--- src/rtl/pointwise_mul.sv ---
// Pointwise modular multiply of two packed NTT-domain vectors.
// One lane per cycle; result held until the downstream stage takes it.
module pointwise_mul #(
  parameter int LANES = 8,
  parameter int W     = 8
) (
  input  logic             clk,
  input  logic             rst,
  input  logic             in_valid,
  output logic             in_ready,
  input  logic [LANES*W-1:0] a_in,
  input  logic [LANES*W-1:0] b_in,
  input  logic [W-1:0]     mod,
  output logic             out_valid,
  input  logic             out_ready,
  output logic [LANES*W-1:0] data_out,
  output logic             mod_err
);

  localparam int LW = $clog2(LANES);

  typedef enum logic [1:0] {
    IDLE,
    CALC,
    DONE
  } state_t;

  state_t               state_q, state_d;
  logic [LW-1:0]        lane_q, lane_d;
  logic [LANES*W-1:0]   a_q, a_d;
  logic [LANES*W-1:0]   b_q, b_d;
  logic [W-1:0]         mod_q, mod_d;
  logic [LANES*W-1:0]   data_q, data_d;
  logic                 err_q, err_d;
  logic                 ov_q, ov_d;

  logic [W-1:0]         a_lane;
  logic [W-1:0]         b_lane;
  logic [2*W-1:0]       prod;
  logic [W-1:0]         red;

  // Select the current lane and reduce its full-width product by the modulus
  always_comb begin
    a_lane = '0;
    b_lane = '0;
    for (int k = 0; k < LANES; k++) begin
      if (lane_q == LW'(k)) begin
        a_lane = a_q[k*W +: W];
        b_lane = b_q[k*W +: W];
      end
    end
    prod = {{W{1'b0}}, a_lane} * {{W{1'b0}}, b_lane};
    if (mod_q == '0) begin
      red = '0;
    end else begin
      red = W'(prod % {{W{1'b0}}, mod_q});
    end
  end

  // Next-state logic for the IDLE -> CALC -> DONE sequence
  always_comb begin
    state_d = state_q;
    lane_d  = lane_q;
    a_d     = a_q;
    b_d     = b_q;
    mod_d   = mod_q;
    data_d  = data_q;
    err_d   = err_q;
    ov_d    = ov_q;
    unique case (state_q)
      IDLE: begin
        if (in_valid) begin
          a_d     = a_in;
          b_d     = b_in;
          mod_d   = mod;
          err_d   = (mod == '0);
          lane_d  = '0;
          data_d  = '0;
          state_d = CALC;
        end
      end
      CALC: begin
        for (int k = 0; k < LANES; k++) begin
          if (lane_q == LW'(k)) begin
            data_d[k*W +: W] = red;
          end
        end
        lane_d = lane_q + 1'b1;
        if (lane_q == LW'(LANES-1)) begin
          state_d = DONE;
          ov_d    = 1'b1;
        end
      end
      DONE: begin
        if (out_ready) begin
          state_d = IDLE;
          ov_d    = 1'b0;
        end
      end
      default: begin
        state_d = IDLE;
        ov_d    = 1'b0;
      end
    endcase
  end

  // State registers; reset wins over any handshake on the same edge
  always_ff @(posedge clk) begin
    if (rst) begin
      state_q <= IDLE;
      lane_q  <= '0;
      a_q     <= '0;
      b_q     <= '0;
      mod_q   <= '0;
      data_q  <= '0;
      err_q   <= 1'b0;
      ov_q    <= 1'b0;
    end else begin
      state_q <= state_d;
      lane_q  <= lane_d;
      a_q     <= a_d;
      b_q     <= b_d;
      mod_q   <= mod_d;
      data_q  <= data_d;
      err_q   <= err_d;
      ov_q    <= ov_d;
    end
  end

  assign in_ready  = (state_q == IDLE) && !rst;
  assign out_valid = ov_q;
  assign data_out  = data_q;
  assign mod_err   = err_q;

endmodule

--- config.mk ---
export PLATFORM = asap7
export DESIGN_NAME = pointwise_mul
export DESIGN_NICKNAME = d
export VERILOG_FILES = /design/src/rtl/pointwise_mul.sv
export SDC_FILE = /design/constraint.sdc
export NUM_CORES = 1
export LEC_CHECK = 0
export ABC_AREA = 1
export BUFFER_PORTS_ARGS = -buffer_cell BUFx2_ASAP7_75t_R
export CORE_MARGIN = 1
export CORE_UTILIZATION = 65
export CORNER = TC
export CTS_CLUSTER_SIZE = 16
export DETAILED_ROUTE_END_ITERATION = 12
export PLACE_DENSITY_LB_ADDON = 0.2
export SLEW_MARGIN = 5
export SYNTH_ARGS = -nofsm -noshare
export SYNTH_HDL_FRONTEND = slang
export SYNTH_SLANG_ARGS = --single-unit
--- constraint.sdc ---
# times in ps, capacitances in fF
create_clock -name clk -period 7500 [get_ports clk]
set_clock_uncertainty 15 [all_clocks]
set_input_delay 750 -clock clk [delete_from_list [all_inputs] [get_ports clk]]
set_output_delay 750 -clock clk [all_outputs]
set_load 3 [all_outputs]
==> results of run 1 <==
==> layout make-up <==
| cell class | count | share of cell area, % |
|---|---|---|
| multi-input combinational | 2271 | 69.87 |
| sequential | 207 | 16.52 |
| inverter | 495 | 6.152 |
| timing repair buffer | 224 | 4.572 |
| clock buffer | 24 | 1.512 |
| tap | 172 | 1.372 |
==> metal layers <==
layer | up-vias | routed length [um]
M1 | 10140 | -
M2 | 14110 | 2649
M3 | 1579 | 3986
M4 | 171 | 902
M5 | 0 | 197
M6 | 0 | 0
M7 | - | 0
==> critical path, delay by kind of cell (launching register included) <==
family / cells / cell delay (ps)
DFF: 1 / 148
adders and majority gates: 12 / 555
and+or+nand+nor: 48 / 1645
AOI/OAI and AO/OA: 47 / 1522
xor gates and xnor gates: 3 / 114
buffers and inverters: 16 / 381
==> registers in the layout, summed over array words and instances (netlist names) <==
signal and count:
a_q 64, b_q 64, mod_err 1, mod_q 8
out_valid 1, lane_q 3, state_q 2, data_out 64
==> worst max-delay path by stage <==
stage	slack, ps	cells past startpoint	end
floorplan	3821	137	data_out[10]
global placement	3168	127	data_out[42]
detailed placement	3053	127	data_out[54]
CTS	3040	127	data_out[62]
global route	2861	126	data_out[62]
finish	3049	126	data_out[62]
==> cell usage in the layout, fill, tap and decap left out, drive strengths merged <==
| master | count |
|---|---|
| AND4 | 2 |
| AOI21 | 310 |
| AOI221 | 1 |
| AND3 | 23 |
| NAND3 | 86 |
| OR2 | 4 |
| AO221 | 12 |
| OA21 | 203 |
| MAJ | 2 |
| OAI22 | 2 |
| OR5 | 4 |
| OA31 | 1 |
| AOI22 | 2 |
| BUF | 248 |
| INV | 495 |
| DFFHQN | 207 |
| XOR2 | 115 |
| FA | 48 |
| NOR3 | 52 |
| AO32 | 11 |
| AO22 | 1 |
| OA211 | 46 |
| NAND2 | 410 |
| XNOR2 | 17 |
| AO21 | 129 |
| AOI211 | 8 |
| OAI21 | 285 |
| OR4 | 9 |
| AND5 | 2 |
| OR3 | 7 |
| AND2 | 94 |
| NOR2 | 385 |
==> metrics by stage <==
step                      cells  hold WS, ps  area [um^2]  utilization (%)  setup slack, ps
after detailed placement   3368        51.39        359.8            66.42             3053
after global placement     3368        50.98        359.8            66.42             3168
final                      3393        52.27        365.5            67.47             3049
after CTS                  3392        52.16        365.3            67.44             3040
after global routing       3393        54.06        365.5            67.47             2861
after floorplan            3115        49.35        356.1                -             3821
==> cells by family after synthesis <==
logic type / after synthesis / synth area share [%]
fa+ha+maj: 50 / 2.829
buf+inv: 637 / 11.33
xor+xnor: 132 / 5.950
flops: 207 / 16.95
compound gates: 1011 / 31.55
simple gates: 1078 / 31.39
==> results.toml, run 1 <==
[critical_path]
cp_slowest_cell = "NAND3x1"
crit_required_ps = 7550
cp-end-kind = "flop"
critPathKind = "flop to flop"
max_stage_delay_ps = 163
critPathMaxFanout = 31
ff2ff_setup_slack_ps = 3049
cp.arrival_ps = 4501
regToRegStartpoint = "lane_q[2]"
crit_path_start = "lane_q[2]"
crit_top_cell = "OAI21x1"
r2r-end = "data_out[62]"
startpoint_type = "flop"
rr_worst_depth = 126

[finish]
area_growth_pct = 2.641
seqCellArea_um2 = 60.39
drive_gt1_share_pct = 27.13
layout.nets = 3403
diodes = 0
multiInputGateArea_um2 = 255.4
fillCellCount = 2837

[clocking]
cts_root_buf = "BUFx8"
cts_num_sinks = 207
insertion_delay_ps = 84
hold_buffers = 0
numCtsBuffers = 16
clock_path_buffers = 3
cts_setup_buffers = 0
cts_tree = "done"
path_clk_slew_ps = 15
cts-resized-gates = 0
h-tree-depth = 1

[synth]
synth_fp_nets = 3303
seq_area_frac_synth_pct = 16.95
synth_top_area_share_pct = 16.95
synthTopCellsByArea = "DFFHQNx1, AOI21x1, OAI21x1"
yosys_warnings = 1
yosys.area.top_type = "DFFHQNx1"
yosysMostFrequentCell = "INVx1"
ys_ff_latch = 207
syn_avg_cell_area_um2 = 0.1143
synth_ff_type = "DFFHQNx1"
synthTopCellsByCount = "INVx1, NAND2x1, NOR2x1"
netlist_instances = 3115
ys_types = 52
syn-cell-area_um2 = 356.1
async_flop_share_pct = 0

[detailed_routing]
num_vias = 26000
drc = 0
wl_per_cell_um = 2.280
wl_um = 7736
avgViaCountPerCell = 7.663
dr.pass1.iters = 6
ant_nets = 0
drtIter0Drc = 517

[grt]
busiest_layer = "M2"
grt_max_degree = 139
gr-total-overflow = 0
grtUsagem3_pct = 31.13
use_m2_pct = 32.10
grt_use_m4_pct = 3.301
grt_pass1_vias = 24260
grt_use_total_pct = 14.31
grt_pass1_wl_um = 12220

[floorplanning]
die_w_um = 25.41
dieArea_um2 = 645.4
ios = 207
core.rowCount = 86
die_h_um = 25.41
core_area_um2 = 541.7
start_util_pct = 65.74

[job]
maxCapViolCount = 0

[status]
status = "finished with violations"
violations = "slew limit"

[worst_hold_path]
min_from = "data_out[3]"
hold_depth = 2
worstHoldPathType = "flop to flop"
min_to = "data_out[3]"

[place]
dp_hpwl_um = 6144
port-buffer-count = 206
place_congestion = 0.6253

[sta]
max_freq_mhz = 224.7
setup_tns_ps = 0
finalHoldViolations = 0
rsz0062_at_grt = "false"
fin_crit_sh_pct = 59.34
worstMarginPinSlew_ps = 342.4
maxSlewViolCount = 30
slew_headroom_pct = -6.987
fin_crit_ps = 4451
setup_violations = 0
Power of run 1 is not shown: default switching activity piles up to over one toggle a cycle in this logic, so the estimate is an artifact.
==> run 2, diff against run 1 <==
Settings changed: CORE_UTILIZATION 65 to 62.
Clock period 7500 ps to 4260 ps, I/O delays scaled along.
==> run 2 against run 1 <==
  * The run now ends clean
  * Sequential share of layout area shrank 0.29 points
  * Die area grew 4.4%
  * Worst setup slack lost 2900 ps
  * Sequential cell count is the same
  * Fmax grew 8.8%
  * Final cell count grew 2.1%
  * Count of clock-buffer cells in the layout grew 4
  * Register-to-register slack lost 2900 ps
  * Wire length grew 2.0%
  * Via count grew 1.5%
  * Critical path type unchanged
  * Largest cell class unchanged
==> results.toml, run 2 (synthesized netlist as in run 1, its figures left out) <==
[critical_path]
crit_required_ps = 4309
critPathKind = "flop to flop"
critPathMaxFanout = 14
cp.arrival_ps = 4141
startpoint_type = "flop"
cp_top_family = "simple AND/OR/NAND/NOR gates"
cp-end-kind = "flop"
critPathBufInv = 22
cp_slowest_cell = "DFFHQNx2"
crit_top_cell = "OAI21x1"
max_stage_delay_ps = 91

[clocking]
numCtsBuffers = 16
path_clk_slew_ps = 15
clock_path_buffers = 3
cts_num_sinks = 207
insertion_delay_ps = 84
h-tree-depth = 1
cts_tree = "done"
cts_root_buf = "BUFx8"
hold_buffers = 0

[detailed_routing]
wl_m2_um = 2775
wl_per_cell_um = 2.278
ant_nets = 0
wl_m4_um = 840
wl_um = 7893
route.m3.wl_um = 4110
drc = 0
drtIter0Drc = 496
avgViaCountPerCell = 7.619
num_vias = 26400
dr.pass1.iters = 4

[grt]
use_m2_pct = 31.67
grt_pass1_vias = 24510
busiest_layer = "M2"
grt_pass1_wl_um = 12360
grt_use_total_pct = 13.86
gr-total-overflow = 0
grt_use_m4_pct = 2.488
grtUsagem3_pct = 30.39
grt_max_degree = 93

[sta]
fin_crit_ps = 4092
worstMarginPinSlew_ps = 287.2
setup_tns_ps = 0
slew_headroom_pct = 10.26
setup_violations = 0
max_freq_mhz = 244.4
finalHoldViolations = 0
fin_crit_sh_pct = 96.05
maxSlewViolCount = 0
postLayoutSetupSlackWorst_ps = 168.1

[place]
place_ws_ps = -15.58
place_area_um2 = 360.7
port-buffer-count = 206
dp_hpwl_um = 6220
place_congestion = 0.6187

[floorplanning]
core.rowCount = 88
core_area_um2 = 568.4
start_util_pct = 62.65
die_w_um = 25.96
die_h_um = 25.96
ios = 207
dieArea_um2 = 674.1

[finish]
final_common_cell = "INVx1"
area_growth_pct = 4.525
final_area_um2 = 372.2
layout_common_cells = "INVx1, NAND2x1, NOR2x1"
diodes = 0
drive_gt1_share_pct = 28.79
layout.nets = 3467

[status]
status = "complete, no violations"

[job]
maxCapViolCount = 0

[worst_hold_path]
worstHoldPathType = "flop to flop"
-- run 2: cell count changes in the layout (fill, tap and decap cells not counted), sizes merged --
cell,previous run,this run
BUF,248,316
-- run 2: path summary, 6_finish.rpt --
kind / from / end / slack [ps] / cells after the start
max: lane_q[0] / data_out[32] / 168 / 134
min: data_out[44] / data_out[44] / 52 / 2
max reg2reg: lane_q[0] / data_out[32] / 168 / 134
min reg2reg: data_out[44] / data_out[44] / 52 / 2
-- run 2: layout make-up --
| cell class | count | area (um^2) |
|---|---|---|
| clock buffers | 28 | 5.817 |
| fillers | 2990 | 196.2 |
| inverters | 495 | 22.48 |
| multi-input cells | 2271 | 255.6 |
| flip-flops and latches | 207 | 60.43 |
| well taps | 176 | 5.132 |
| repair buffers | 288 | 22.72 |
-- run 2: stage by stage --
step / utilization [%] / hold WS (ps) / std cells
finish: 65.48 / 51.84 / 3465
global route: 65.48 / 53.81 / 3465
CTS: 64.55 / 51.81 / 3413
detailed placement: 63.45 / 51.52 / 3381
global placement: 63.45 / 51.44 / 3381
floorplan: - / 49.35 / 3115
-- run 2: repair_timing --
| action | 4_1_cts | 5_1_grt |
|---|---|---|
| endpoints found under the setup margin | 64 | 64 |
| cloned | 0 | 0 |
| setup buffers | 4 | 52 |
| pin swaps | 2 | 9 |
| resized for setup | 0 | 6 |
-- run 2: worst reg2reg max path: cells and delay by family, from the launching register on --
family	cells	stage delay, ps
XOR/XNOR	2	87
adder cells (fa/ha/maj)	15	616
buffers and inverters	22	568
AO/OA/AOI/OAI	47	1272
flip-flops	1	91
AND/OR/NAND/NOR	48	1423
-- run 2: layer usage --
layer | vias up | part of all wire, %
M5 | 0 | 2.1
M7 | - | 0
M2 | 14460 | 35
M1 | 10270 | -
M3 | 1518 | 52
M6 | 0 | 0
M4 | 150 | 11
Power of run 2 is left out for the same reason.
==> run 3, diff against run 2 <==
--- a/config.mk
+++ b/config.mk
@@ -11,4 +11,5 @@
 export CORE_UTILIZATION = 62
 export CORNER = TC
+export CTS_BUF_LIST = BUFx16f_ASAP7_75t_R
 export CTS_CLUSTER_SIZE = 16
 export DETAILED_ROUTE_END_ITERATION = 12
==> constraint.sdc (replaced) <==
# times in ps, capacitances in fF
create_clock -name clk -period 4260 [get_ports clk]
set_clock_uncertainty 15 [all_clocks]
set_input_delay 852 -clock clk [delete_from_list [all_inputs] [get_ports clk]]
set_output_delay 852 -clock clk [all_outputs]
set_load 3 [all_outputs]
==> run 3 against run 2 <==
  * Cell area about the same
  * First-iteration DRC count is 2.8% lower
  * Wire length increased by 0.24%
  * Sequential cell count stayed put
  * Sequential share of layout area about the same
  * Die area is the same
  * Utilization up 0.056 points
  * Critical endpoint unchanged
  * Largest cell class unchanged
==> results.toml, run 3 (synthesized netlist as in run 1, its figures left out) <==
[status]
status = "complete, no violations"

[clocking]
cts_root_buf = "BUFx16f"
numCtsBuffers = 16
hold_buffers = 0
insertion_delay_ps = 70
path_clk_slew_ps = 14
cts_tree = "done"
h-tree-depth = 1
clock_path_buffers = 3
cts_num_sinks = 207

[critical_path]
ff2ff_setup_slack_ps = 173
crit_path_start = "lane_q[0]"
cp-end-kind = "flop"
crit_top_cell = "OAI21x1"
cp_slowest_cell = "DFFHQNx2"
crit_required_ps = 4295
r2r-end = "data_out[32]"
crit_end = "data_out[32]"
critPathMaxFanout = 14
rr_worst_depth = 134
cp.arrival_ps = 4122
critPathKind = "flop to flop"
regToRegStartpoint = "lane_q[0]"
startpoint_type = "flop"
max_stage_delay_ps = 91

[detailed_routing]
route.m3.wl_um = 4133
ant_nets = 0
drtIter0Drc = 482
wl_per_cell_um = 2.283
avgViaCountPerCell = 7.625
num_vias = 26430
wl_um = 7912
drc = 0
wl_m2_um = 2802
dr.pass1.iters = 6
wl_m4_um = 805

[floorplanning]
core.rowCount = 88
ios = 207
die_w_um = 25.96
dieArea_um2 = 674.1
start_util_pct = 62.65
die_h_um = 25.96
core_area_um2 = 568.4

[place]
port-buffer-count = 206
place_congestion = 0.6187
dp_hpwl_um = 6220
dp.cells = 3381

[sta]
max_freq_mhz = 244.7
finalHoldViolations = 0
worstMarginPinSlew_ps = 302.5
maxSlewViolCount = 0
setup_violations = 0
fin_crit_ps = 4087
fin_crit_sh_pct = 95.94
slew_headroom_pct = 5.463

[finish]
final_common_cell = "INVx1"
diodes = 0
layout_common_cells = "INVx1, NAND2x1, NOR2x1"
drive_gt1_share_pct = 28.48
area_growth_pct = 4.615
final_cells = 3466
layout.nets = 3468

[grt]
grt_max_degree = 93
grt_use_total_pct = 13.91
grt_pass1_vias = 24510
grt_pass1_wl_um = 12380
gr-total-overflow = 0

[worst_hold_path]
worstHoldPathType = "flop to flop"

[job]
maxCapViolCount = 0
==> run 3: cell count changes in the layout (fill, tap and decap cells not counted) <==
cell     before  now
BUFx16f      14   17
BUFx2       217  206
BUFx3        73   72
BUFx6f        9   11
BUFx8         3    0
INVx1       462  473
==> run 3: stage by stage <==
step | setup WS (ps) | TNS [ps] | hold WS [ps] | area [um^2] | utilization, %
finish | 173.1 | 0 | 51.84 | 372.5 | 65.54
global route | -1.067 | -2.082 | 53.89 | 372.5 | 65.54
CTS | 6.408 | 0 | 51.96 | 367.0 | 64.57
detailed placement | -15.58 | -420.7 | 51.52 | 360.7 | 63.45
global placement | 77.69 | 0 | 51.44 | 360.7 | 63.45
floorplan | 581.4 | 0 | 49.35 | 356.1 | -
==> run 3: area by class of cell <==
cell class              instances  area (um^2)
flip-flops and latches        207        60.43
fillers                      2980        195.9
multi-input cells            2271        255.6
clock buffers                  17        5.453
well taps                     176        5.132
repair buffers                289        22.92
clock inverters                11       0.4811
inverters                     495        22.48
==> run 3: worst max-delay path: cells and delay by family (launching register included) <==
family / cells / cell delay, ps
and+or+nand+nor: 48 / 1384
AOI/OAI and AO/OA: 47 / 1258
adders and majority gates: 15 / 612
buffers and inverters: 22 / 561
DFF: 1 / 91
xor gates and xnor gates: 2 / 87
==> run 3: worst min path at each step <==
| stage | start | to | slack [ps] | cells past startpoint |
|---|---|---|---|---|
| floorplan | data_out[10] | data_out[10] | 49 | 2 |
| CTS | data_out[36] | data_out[36] | 52 | 2 |
| global route | data_out[44] | data_out[44] | 54 | 2 |
| finish | data_out[36] | data_out[36] | 52 | 2 |
| global placement | data_out[44] | data_out[44] | 51 | 2 |
| detailed placement | data_out[36] | data_out[36] | 52 | 2 |
==> run 3: layer usage <==
layer	GRT usage (%)	part of all wire (%)	up-vias
M1	-	-	10270
M2	31.77	35	14520
M3	30.40	52	1484
M4	2.545	10	158
M5	2.143	2.1	0
M6	0	0	0
M7	0	0	-
==> run 3: repair_timing <==
item,CTS,global route
resized for setup,0,6
endpoints found under the setup margin,64,64
setup buffers,4,53
pin swaps,2,9
Power of run 3 is left out for the same reason.
